## config.mk

```make
export PLATFORM = ihp-sg13g2
export DESIGN_NAME = target_picker
export DESIGN_NICKNAME = d
export VERILOG_FILES = /design/src/rtl/game_pkg.sv /design/src/rtl/target_decode.sv /design/src/rtl/target_picker.sv
export SDC_FILE = /design/constraint.sdc
export NUM_CORES = 1
export LEC_CHECK = 0
export BUFFER_PORTS_ARGS = -buffer_cell sg13g2_buf_2
export CORE_ASPECT_RATIO = 0.5
export CORE_MARGIN = 18
export CORE_UTILIZATION = 35
export CTS_CLUSTER_SIZE = 8
export DETAILED_ROUTE_END_ITERATION = 8
export SYNTH_ARGS = -nofsm -noshare
export SYNTH_HDL_FRONTEND = slang
export SYNTH_HIERARCHICAL = 1
export SYNTH_SLANG_ARGS = --single-unit
```

## constraint.sdc

```tcl
create_clock -name clk -period 1.7 [get_ports clk]
set_clock_uncertainty 0.2 [all_clocks]
set_input_delay 0.255 -clock clk [delete_from_list [all_inputs] [get_ports clk]]
set_output_delay 0.255 -clock clk [all_outputs]
set_load 0.03 [all_outputs]
```

## src/rtl/game_pkg.sv

```systemverilog
// Shared definitions for the target game: state encoding, target count and index folding.
// Helpers are pure functions; no storage lives here.
package game_pkg;

    localparam int NUM_TARGETS = 18;
    localparam int IDX_W       = 5;

    typedef enum logic [2:0] {
        IDLE,
        REQ,
        WAIT,
        PICK,
        SHOW,
        DONE
    } state_t;

    // A 5-bit raw value spans 0..31; values 18..31 are folded down by one target count.
    function automatic logic [IDX_W-1:0] fold_idx(input logic [IDX_W-1:0] raw);
        return (raw < IDX_W'(NUM_TARGETS)) ? raw : raw - IDX_W'(NUM_TARGETS);
    endfunction

endpackage

```

## src/rtl/target_decode.sv

```systemverilog
// Folds a raw 5-bit random value into a target index and decodes it one-hot.
// Latency: combinational. Backpressure: none.
module target_decode
    import game_pkg::*;
(
    input  logic [IDX_W-1:0]       raw_idx,
    output logic [NUM_TARGETS-1:0] onehot
);

    logic [IDX_W-1:0] idx;

    always_comb begin
        idx    = fold_idx(raw_idx);
        onehot = '0;
        for (int i = 0; i < NUM_TARGETS; i++) begin
            onehot[i] = (idx == IDX_W'(i));
        end
    end

endmodule

```

## src/rtl/target_picker.sv

```systemverilog
// Round sequencer: requests a random number, lights one target, scores hit or timeout miss.
// Latency: start to lit target RNG_WAIT+2 cycles; no stall path, start is a level. NO_REPEAT_EN rejects repeats.
module target_picker
    import game_pkg::*;
#(
    parameter int RNG_WAIT = 2,
    parameter int TIMEOUT  = 50_000_000
) (
    input  logic                   clk,
    input  logic                   reset,
    input  logic                   start,
    input  logic [NUM_TARGETS-1:0] random_value,
    input  logic [NUM_TARGETS-1:0] hit_sw,
    output logic                   change,
    output logic [NUM_TARGETS-1:0] target,
    output logic                   hit_pulse,
    output logic                   miss_pulse,
    output logic [7:0]             round_cnt
);

    localparam int TMR_W  = $clog2(TIMEOUT);
    localparam int WAIT_W = (RNG_WAIT > 2) ? $clog2(RNG_WAIT - 1) : 1;
    // The PICK cycle itself is the last wait cycle, so WAIT lasts RNG_WAIT-1 cycles.
    localparam logic [WAIT_W-1:0] WAIT_LAST = WAIT_W'((RNG_WAIT > 1) ? RNG_WAIT - 2 : 0);
    localparam logic [TMR_W-1:0]  TMR_LAST  = TMR_W'(TIMEOUT - 1);

    state_t                   state;
    logic [WAIT_W-1:0]        wait_cnt;
    logic [TMR_W-1:0]         timer;
    logic [NUM_TARGETS-1:0]   pick_onehot;
    logic                     unused_rng_bits;
`ifdef NO_REPEAT_EN
    logic [NUM_TARGETS-1:0]   prev_onehot;
`endif

    assign unused_rng_bits = ^random_value[NUM_TARGETS-1:IDX_W];

    target_decode u_decode (
        .raw_idx (random_value[IDX_W-1:0]),
        .onehot  (pick_onehot)
    );

    always_ff @(posedge clk or posedge reset) begin
        if (reset) begin
            state       <= IDLE;
            wait_cnt    <= '0;
            timer       <= '0;
            change      <= 1'b0;
            target      <= '0;
            hit_pulse   <= 1'b0;
            miss_pulse  <= 1'b0;
            round_cnt   <= '0;
`ifdef NO_REPEAT_EN
            prev_onehot <= '0;
`endif
        end else begin
            change     <= 1'b0;
            hit_pulse  <= 1'b0;
            miss_pulse <= 1'b0;
            case (state)
                IDLE: begin
                    if (start) begin
                        state  <= REQ;
                        change <= 1'b1;
                    end
                end
                REQ: begin
                    wait_cnt <= '0;
                    state    <= (RNG_WAIT == 1) ? PICK : WAIT;
                end
                WAIT: begin
                    if (wait_cnt == WAIT_LAST) begin
                        state <= PICK;
                    end else begin
                        wait_cnt <= wait_cnt + WAIT_W'(1);
                    end
                end
                PICK: begin
`ifdef NO_REPEAT_EN
                    // Stored one-hot; zero after reset so the first pick always passes.
                    if (pick_onehot == prev_onehot) begin
                        state  <= REQ;
                        change <= 1'b1;
                    end else begin
                        prev_onehot <= pick_onehot;
                        target      <= pick_onehot;
                        timer       <= '0;
                        state       <= SHOW;
                    end
`else
                    target <= pick_onehot;
                    timer  <= '0;
                    state  <= SHOW;
`endif
                end
                SHOW: begin
                    if ((hit_sw & target) != '0) begin
                        hit_pulse <= 1'b1;
                        target    <= '0;
                        round_cnt <= round_cnt + 8'd1;
                        state     <= DONE;
                    end else if (timer == TMR_LAST) begin
                        miss_pulse <= 1'b1;
                        target     <= '0;
                        round_cnt  <= round_cnt + 8'd1;
                        state      <= DONE;
                    end else begin
                        timer <= timer + TMR_W'(1);
                    end
                end
                DONE: begin
                    if (start) begin
                        state  <= REQ;
                        change <= 1'b1;
                    end else begin
                        state <= IDLE;
                    end
                end
                default: state <= IDLE;
            endcase
        end
    end

endmodule

```

==> results.sh, run 1 <==
export IMPL_grt_pass1_wl_um=20000
export IMPL_drv_cap=0
export IMPL_required_ns=1.67
export IMPL_start_util_pct=36.2
export IMPL_clkTransAtPathRegs_ns=0.03
export IMPL_synth_xor_area_share_pct=2.61
export IMPL_core_area_sq_mm=0.0169
export IMPL_timing_final_hold_violations=0
export IMPL_synthDistinctLibCells=34
export IMPL_hpwl_um=9630
export IMPL_synth_avg_cell_area_sq_um=15.8
export IMPL_p_leak_nw=617
export IMPL_area_growth_pct=28.3
export IMPL_synth_nets=426
export IMPL_criticalPathCategory="reg -> reg"
export IMPL_first_pass_iters=4
export IMPL_grtUsageTotal_pct=5.99
export IMPL_switchingPower_mw=1.45
export IMPL_grt_max_degree=17
export IMPL_cts_made_buffers=17
export IMPL_io_buffers=54
export IMPL_worst_pin_slew_ns=0.371
export IMPL_arrival_ns=1.59
export IMPL_reg2reg_setup_slack_ns=0.08
export IMPL_wl_metal3_um=5570
export IMPL_io_pins=68
export IMPL_hold_path_class="in -> reg"
export IMPL_r2r_start="target[3]"
export IMPL_min_period_ns=1.62
export IMPL_syn_area_sq_mm=0.00613
export IMPL_grt_pass1_vias=3225
export IMPL_seq_power_share_pct=41.5
export IMPL_hold_start="random_value[0]"
export IMPL_synth_warnings=4
export IMPL_drive_above_1_share_pct=21.2
export IMPL_p_clk_share_pct=35.3
export IMPL_final_common_cell="buf_2"
export IMPL_drt_metal2_wl_um=6850
export IMPL_clock_sink_count=58
export IMPL_row_count=24
export IMPL_drv_slew=0
export IMPL_wl_metal4_um=168
export IMPL_seq_area_frac_synth_pct=46.4
export IMPL_synth_seq_cells=58
export IMPL_syn_inst=387
export IMPL_final_nets=550
export IMPL_max_slew_margin_pct=85.2
export IMPL_vias_per_cell=5.98
export IMPL_drc=0
export IMPL_drv_fanout=1
export IMPL_power_per_cell_area_mw_per_mm2=701
export IMPL_final_cells=515
export IMPL_ant_nets=0
export IMPL_post_route_period_util_pct=95.2
export IMPL_violations="max-fanout violations"
export IMPL_layout_common_cells="buf_2 (67), dfrbpq_1 (58), nand2_1 (49), buf_1 (46), nor2_1 (45)"
export IMPL_synth_comb_area_leader="simple AND/OR/NAND/NOR gates"
export IMPL_cp_start_kind="flop"
export IMPL_cts_root_buf="buf_8"
export IMPL_die_h_um=130
export IMPL_critPathLaunch="target[3]"
export IMPL_endpoint_kind="flop"
export IMPL_clockBufferDepth=2
export IMPL_place_inst=483
export IMPL_combPwrFrac_pct=23.2
export IMPL_antenna_found_initial=0
export IMPL_placed_area_sq_mm=0.00698
export IMPL_nWellTaps=0
export IMPL_fp_dieW_um=223
export IMPL_netSwitchingFraction_pct=26.3
export IMPL_ir_drop_v=0.0138
export IMPL_setup_viol=0
export IMPL_fmax_ghz=0.618
export IMPL_wirelength_um=12600
export IMPL_synth_compound_area_share_pct=8.05
export IMPL_dieArea_sq_mm=0.0289
export IMPL_synth_simple_area_share_pct=32.2
export IMPL_crit_fanout=8
export IMPL_clkLatencyLatePin_ns=0.29
export IMPL_drtIter0Drc=178
export IMPL_synthMuxAreaShare_pct=6.25
export IMPL_cts_tree="done"
export IMPL_place_congestion=0.480
export IMPL_htreeDepth=4
export IMPL_vias=3080
export IMPL_diodes=0
export IMPL_status="finished with violations"
export IMPL_wl_per_cell_um=24.5
export IMPL_grt_overflow=0
export IMPL_fin_area_sq_mm=0.00786
export IMPL_internal_power_mw=4.06
-- worst max-delay path, cell delays in order (launching register included) --
cell and delay (ns):
dfrbpq_1 0.20, a22oi_1 0.13, nand3_1 0.12, buf_4 0.12, or4_1 0.22, buf_4 0.12
nor4_1 0.18, mux2_1 0.21
-- cell families after synthesis --
kind of cell    after synthesis
buf+inv                      34
flops                        58
mux                          21
compound gates               50
xor+xnor                     11
simple gates                213
-- routing by layer --
layer	track usage, %	up-vias	part of all wire [%]
Metal1	-	1652	-
Metal2	14.6	1385	54
Metal3	9.89	41	44
Metal4	0	2	1.3
Metal5	0	-	0.048
-- path summary, 6_finish.rpt --
| path | depth (start not counted) | end |
|---|---|---|
| min in group asynchronous | 2 | timer[9] |
| max in group asynchronous | 4 | target[5] |
| setup / recovery | 7 | timer[5] |
| hold / removal | 4 | target[16] |
| setup reg to reg | 7 | timer[5] |
| hold reg to reg | 1 | round_cnt[7] |
-- repair_timing --
item	CTS	global route
setup buffers	0	7
endpoints found under the hold margin	3	0
gates resized for setup	0	1
hold buffers	2	0
setup endpoints to repair	0	32
-- synthesized netlist by cell type (all sizes together) --
library cell	number	share of area (%)
a21o	1	0.21
a21oi	3	0.53
a221oi	2	0.47
a22oi	11	1.9
and2	23	3.4
and3	5	1.0
and4	4	0.95
buf	19	3.2
dfrbpq	58	46
inv	15	1.3
mux2	21	6.3
nand2	50	6.0
nand2b	8	1.5
nand3	20	3.0
nand4	16	2.8
nor2	45	5.3
nor2b	2	0.30
nor3	19	3.3
nor4	14	3.4
o21ai	33	4.9
or2	4	0.59
or3	2	0.41
or4	1	0.24
xnor2	9	2.1
xor2	2	0.47
-- power groups by stage --
stage	logic [mW]	clock network, mW	registers, mW
2_1_floorplan	0.628	0	2.43
3_3_place_gp	1.24	0	2.30
3_5_place_dp	1.27	0	2.30
4_1_cts	1.27	1.97	2.29
5_1_grt	1.42	2.04	2.31
6_report	1.28	1.95	2.29
-- final cells by class --
class	instances	area (sq um)
fill	1011	9080
multi-input combinational	295	3010
sequential	58	2840
timing repair buffer	124	1140
clock buffer	17	749
inverter	15	81.6
clock inverter	6	32.7
-- flip-flops by register name, indices dropped and copies added, names as in the netlist --
register,cells
round_cnt,8
target,18
timer,26
hit_pulse,1
miss_pulse,1
change,1
state,3
-- through the flow --
stage                     TNS (ns)  util, %  hold slack [ns]  setup WS [ns]  total power [mW]
after floorplan                  0        -           0.0767         0.0201              3.05
after global placement     -0.0347     41.2           0.0710        -0.0175              3.54
after detailed placement    -0.323     41.2           0.0771        -0.0340              3.57
after CTS                        0     46.0           0.0122         0.0294              5.53
after global routing      -0.00712     46.4           0.0437       -0.00291              5.76
final                            0     46.4           0.0219         0.0824              5.51
(Power assumes the default switching activity.)
==> inputs of run 2 (changes only) <==
Settings changed: CELL_PAD_IN_SITES_DETAIL_PLACEMENT from default to 0, CELL_PAD_IN_SITES_GLOBAL_PLACEMENT from default to 1, CORE_UTILIZATION 35 to 40, PLACE_DENSITY_LB_ADDON from default to 0.1.
==> results.sh, run 2 (synthesis results as in run 1) <==
export IMPL_dieArea_sq_mm=0.0261
export IMPL_drv_slew=0
export IMPL_grt_pass1_vias=3236
export IMPL_cts_root_buf="buf_8"
export IMPL_wl_metal3_um=6130
export IMPL_row_count=22
export IMPL_fmax_ghz=0.623
export IMPL_clock_sink_count=58
export IMPL_reg2reg_setup_slack_ns=0.1
export IMPL_clockBufferDepth=2
export IMPL_worst_pin_slew_ns=0.257
export IMPL_io_pins=68
export IMPL_final_cells=516
export IMPL_fp_dieW_um=211
export IMPL_hold_path_class="in -> reg"
export IMPL_clkLatencyLatePin_ns=0.29
export IMPL_diodes=0
export IMPL_wl_metal4_um=217
export IMPL_status="finished with violations"
export IMPL_grtUsageTotal_pct=7.10
export IMPL_max_slew_margin_pct=89.7
export IMPL_setup_viol=0
export IMPL_regMostFlops="timer"
export IMPL_holdPathStages=4
export IMPL_grt_max_degree=17
export IMPL_cts_made_buffers=17
export IMPL_grt_pass1_wl_um=21100
export IMPL_power_per_cell_area_mw_per_mm2=702
export IMPL_hpwl_um=10200
export IMPL_die_h_um=124
export IMPL_largest_register_ffs=26
export IMPL_rsz0062_at_grt="yes"
export IMPL_start_util_pct=42.2
export IMPL_core_area_sq_mm=0.0145
export IMPL_criticalPathCategory="reg -> reg"
export IMPL_drtIter0Drc=148
export IMPL_place_inst=485
export IMPL_vias=3126
export IMPL_ir_drop_v=0.00565
export IMPL_wl_per_cell_um=25.8
export IMPL_cts_tree="done"
export IMPL_io_buffers=54
export IMPL_critPathLaunch="target[2]"
export IMPL_drc=0
export IMPL_drive_above_1_share_pct=21.3
export IMPL_wirelength_um=13300
export IMPL_endpoint_kind="flop"
export IMPL_placed_area_sq_mm=0.00695
export IMPL_violations="max-fanout violations"
export IMPL_htreeDepth=4
export IMPL_nFillCells=830
export IMPL_grt_overflow=0
export IMPL_reg2reg_depth=7
export IMPL_required_ns=1.67
export IMPL_area_growth_pct=28.7
export IMPL_post_route_period_util_pct=94.4
export IMPL_first_pass_iters=4
export IMPL_clkTransAtPathRegs_ns=0.03
export IMPL_fin_area_sq_mm=0.00789
export IMPL_antenna_found_initial=0
export IMPL_drt_metal2_wl_um=6960
export IMPL_p_leak_nw=462
export IMPL_place_congestion=0.526
export IMPL_arrival_ns=1.58
export IMPL_nWellTaps=0
export IMPL_ant_nets=0
export IMPL_min_period_ns=1.60
export IMPL_endpoint="timer[16]"
export IMPL_final_nets=551
export IMPL_final_common_cell="buf_2"
export IMPL_multi_input_area_sq_mm=0.00305
export IMPL_timing_final_hold_violations=0
export IMPL_reg_top3="timer: 26 flops, target: 18 flops, round_cnt: 8 flops"
export IMPL_worstReg2RegEnd="timer[16]"
export IMPL_cp_start_kind="flop"
export IMPL_layout_common_cells="buf_2 (63), dfrbpq_1 (56), buf_1 (51), nand2_1 (48), nor2_1 (45)"
export IMPL_drv_fanout=1
export IMPL_crit_fanout=7
export IMPL_drv_cap=0
export IMPL_vias_per_cell=6.06
export IMPL_r2r_start="target[2]"
export IMPL_register_area_sq_mm=0.00284
-- run 2: changes by cell type in the layout (fill, tap and decap cells not counted), sizes merged --
cell	change
buf	-1
dlygate4sd3	+2
-- run 2: final cells by class --
cell class	instances	share of cell area (%)
Multi-Input combinational cell	295	38.7
Clock buffer	17	9.50
Clock inverter	6	0.414
Timing Repair Buffer	125	14.3
Sequential cell	58	36.1
Inverter	15	1.04
-- run 2: timing repair --
| action | CTS | global route |
|---|---|---|
| endpoints found under the hold margin | 4 | 0 |
| hold buffers | 4 | 0 |
| resized for setup | 0 | 9 |
| setup endpoints to repair | 0 | 19 |
| setup buffers | 0 | 4 |
-- run 2: how the worst min path moves through the flow --
| stage | start | end |
|---|---|---|
| 2_1_floorplan | timer[20] | timer[20] |
| 3_3_place_gp | round_cnt[7] | round_cnt[7] |
| 3_5_place_dp | round_cnt[7] | round_cnt[7] |
| 4_1_cts | random_value[2] | target[17] |
| 5_1_grt | random_value[2] | target[17] |
| 6_report | random_value[2] | target[17] |
-- run 2: power breakdown --
| part | internal (mW) | switching (mW) |
|---|---|---|
| Clock | 1.42 | 0.539 |
| Combinational | 0.485 | 0.801 |
| Sequential | 2.17 | 0.127 |
-- run 2: stage by stage --
stage | TNS, ns | setup slack (ns) | util [%] | hold slack, ns | total power, mW
after floorplan | 0 | 0.0201 | - | 0.0767 | 3.05
after global placement | -0.442 | -0.0581 | 47.9 | 0.0741 | 3.54
after detailed placement | -0.556 | -0.0748 | 47.9 | 0.0790 | 3.57
after CTS | 0 | 0.0341 | 53.7 | 0.0261 | 5.55
after global routing | -0.0497 | -0.0340 | 54.3 | 0.0400 | 5.78
final | 0 | 0.0957 | 54.3 | 0.0415 | 5.53
-- run 2: routing by layer --
layer   track usage, %  up-vias  share of wire (%)
Metal1               -     1657                  -
Metal2            16.6     1416                 52
Metal3            12.3       51                 46
Metal4               0        2                1.6
Metal5               0        -              0.030
-- run 2: worst max-delay path, stage by stage (launching register included) --
cell	delay, ns
dfrbpq_2	0.19
a22oi_1	0.11
nand4_1	0.16
buf_4	0.12
or4_1	0.20
buf_4	0.11
nor4_1	0.19
mux2_1	0.20
==> inputs of run 3 (changes only) <==
--- a/config.mk
+++ b/config.mk
@@ -15,2 +15,3 @@
 export DETAILED_ROUTE_END_ITERATION = 8
+export GPL_ROUTABILITY_DRIVEN = 0
 export PLACE_DENSITY_LB_ADDON = 0.1
==> constraint.sdc (replaced) <==
create_clock -name clk -period 1.7 [get_ports clk]
set_clock_uncertainty 0.2 [all_clocks]
set_input_delay 0.085 -clock clk [delete_from_list [all_inputs] [get_ports clk]]
set_output_delay 0.085 -clock clk [all_outputs]
set_load 0.03 [all_outputs]
==> results.sh, run 3 (synthesis results as in run 1) <==
export IMPL_hold_ws_ns=0.0818
export IMPL_vias=3191
export IMPL_regMostFlops="timer"
export IMPL_first_pass_iters=4
export IMPL_register_area_sq_mm=0.00285
export IMPL_final_common_cell="buf_2"
export IMPL_reg2reg_setup_slack_ns=0.1
export IMPL_rsz0062_at_grt="no"
export IMPL_hpwl_um=10200
export IMPL_final_cells=522
export IMPL_core_area_sq_mm=0.0145
export IMPL_clock_sink_count=58
export IMPL_die_h_um=124
export IMPL_fmax_ghz=0.623
export IMPL_drv_slew=0
export IMPL_endpoint="timer[23]"
export IMPL_utilization_pct=54.9
export IMPL_finalSetupTns_ns=0
export IMPL_wl_per_cell_um=26.2
export IMPL_arrival_ns=1.58
export IMPL_area_growth_pct=30.2
export IMPL_drtIter0Drc=170
export IMPL_ant_nets=0
export IMPL_grtUsageTotal_pct=7.28
export IMPL_criticalPathCategory="reg -> reg"
export IMPL_grt_overflow=0
export IMPL_io_buffers=54
export IMPL_p_leak_nw=466
export IMPL_critPathLaunch="timer[0]"
export IMPL_htreeDepth=4
export IMPL_reg2reg_depth=7
export IMPL_cts_root_buf="buf_8"
export IMPL_power_per_cell_area_mw_per_mm2=688
export IMPL_min_period_ns=1.60
export IMPL_cts_tree="done"
export IMPL_start_util_pct=42.2
export IMPL_crit_fanout=5
export IMPL_violations="max-fanout violations"
export IMPL_antenna_found_initial=0
export IMPL_clkTransAtPathRegs_ns=0.03
export IMPL_place_inst=483
export IMPL_layout_common_cells="buf_2 (60), dfrbpq_1 (55), buf_1 (53), nand2_1 (48), nor2_1 (45)"
export IMPL_cp_start_kind="flop"
export IMPL_drv_cap=0
export IMPL_max_slew_margin_pct=88.2
export IMPL_drc=0
export IMPL_nWellTaps=0
export IMPL_diodes=0
export IMPL_clkLatencyLatePin_ns=0.30
export IMPL_final_nets=557
export IMPL_hold_path_class="in -> reg"
export IMPL_nFillCells=793
export IMPL_clockBufferDepth=2
export IMPL_required_ns=1.68
export IMPL_grt_pass1_vias=3276
export IMPL_wirelength_um=13700
export IMPL_r2r_start="timer[0]"
export IMPL_vias_per_cell=6.11
export IMPL_fin_area_sq_mm=0.00798
export IMPL_cts_made_buffers=17
export IMPL_ir_drop_v=0.00726
export IMPL_multi_input_area_sq_mm=0.00303
export IMPL_row_count=22
export IMPL_setup_viol=0
export IMPL_placed_area_sq_mm=0.00693
export IMPL_grt_pass1_wl_um=21800
export IMPL_grt_max_degree=17
export IMPL_reg_top3="timer: 26 flops, target: 18 flops, round_cnt: 8 flops"
export IMPL_fp_dieW_um=211
export IMPL_largest_register_ffs=26
export IMPL_dieArea_sq_mm=0.0261
export IMPL_io_pins=68
export IMPL_drive_above_1_share_pct=20.1
export IMPL_worst_pin_slew_ns=0.296
export IMPL_timing_final_hold_violations=0
export IMPL_worstReg2RegEnd="timer[23]"
export IMPL_status="finished with violations"
export IMPL_post_route_period_util_pct=94.4
export IMPL_endpoint_kind="flop"
export IMPL_drv_fanout=1
run 3: metal layers:
layer	vias up	wire length [um]	GRT usage, %
Metal2	1484	7190	18.0
Metal3	45	6250	11.9
Metal4	0	228	0
Metal1	1662	-	-
Metal5	-	0	0
run 3: worst max-delay path, stage by stage, from the launching register on:
cell      delay, ns
dfrbpq_1       0.22
nand4_1        0.19
buf_1          0.14
nor4_2         0.22
buf_1          0.16
nand4_1        0.14
xnor2_1        0.12
mux2_1         0.11
run 3: how the worst min path moves through the flow:
stage	startpoint	to	slack [ns]	cells after the start
floorplan	start	change	-0.02	2
global placement	round_cnt[7]	round_cnt[7]	0.07	1
detailed placement	round_cnt[7]	round_cnt[7]	0.08	1
CTS	hit_sw[0]	miss_pulse	0.07	6
global route	round_cnt[7]	round_cnt[7]	0.10	1
finish	hit_sw[0]	miss_pulse	0.08	6
run 3: through the flow:
step | worst slack (ns) | power [mW]
after floorplan | 0.138 | 3.05
after global placement | 0.0487 | 3.48
after detailed placement | 0.0139 | 3.51
after CTS | 0.00925 | 5.51
after global routing | 0.00624 | 5.73
final | 0.0956 | 5.49
run 3: cell type report:
cell class	instances	share of cell area (%)
Timing Repair Buffer	131	15.5
Multi-Input combinational cell	295	38.0
Inverter	15	1.02
Clock inverter	6	0.409
Clock buffer	17	9.39
Sequential cell	58	35.7
run 3: report_power, final:
part           total, mW  internal, mW  switching (mW)
Clock               1.96          1.42           0.542
Sequential          2.29          2.16           0.125
Combinational       1.24         0.444           0.797
run 3: timing repair:
action                     CTS  global route
setup buffers                0             5
hold buffers                11             0
hold endpoints to repair    24             0
setup endpoints to repair    0            41
gates resized for setup      0             9
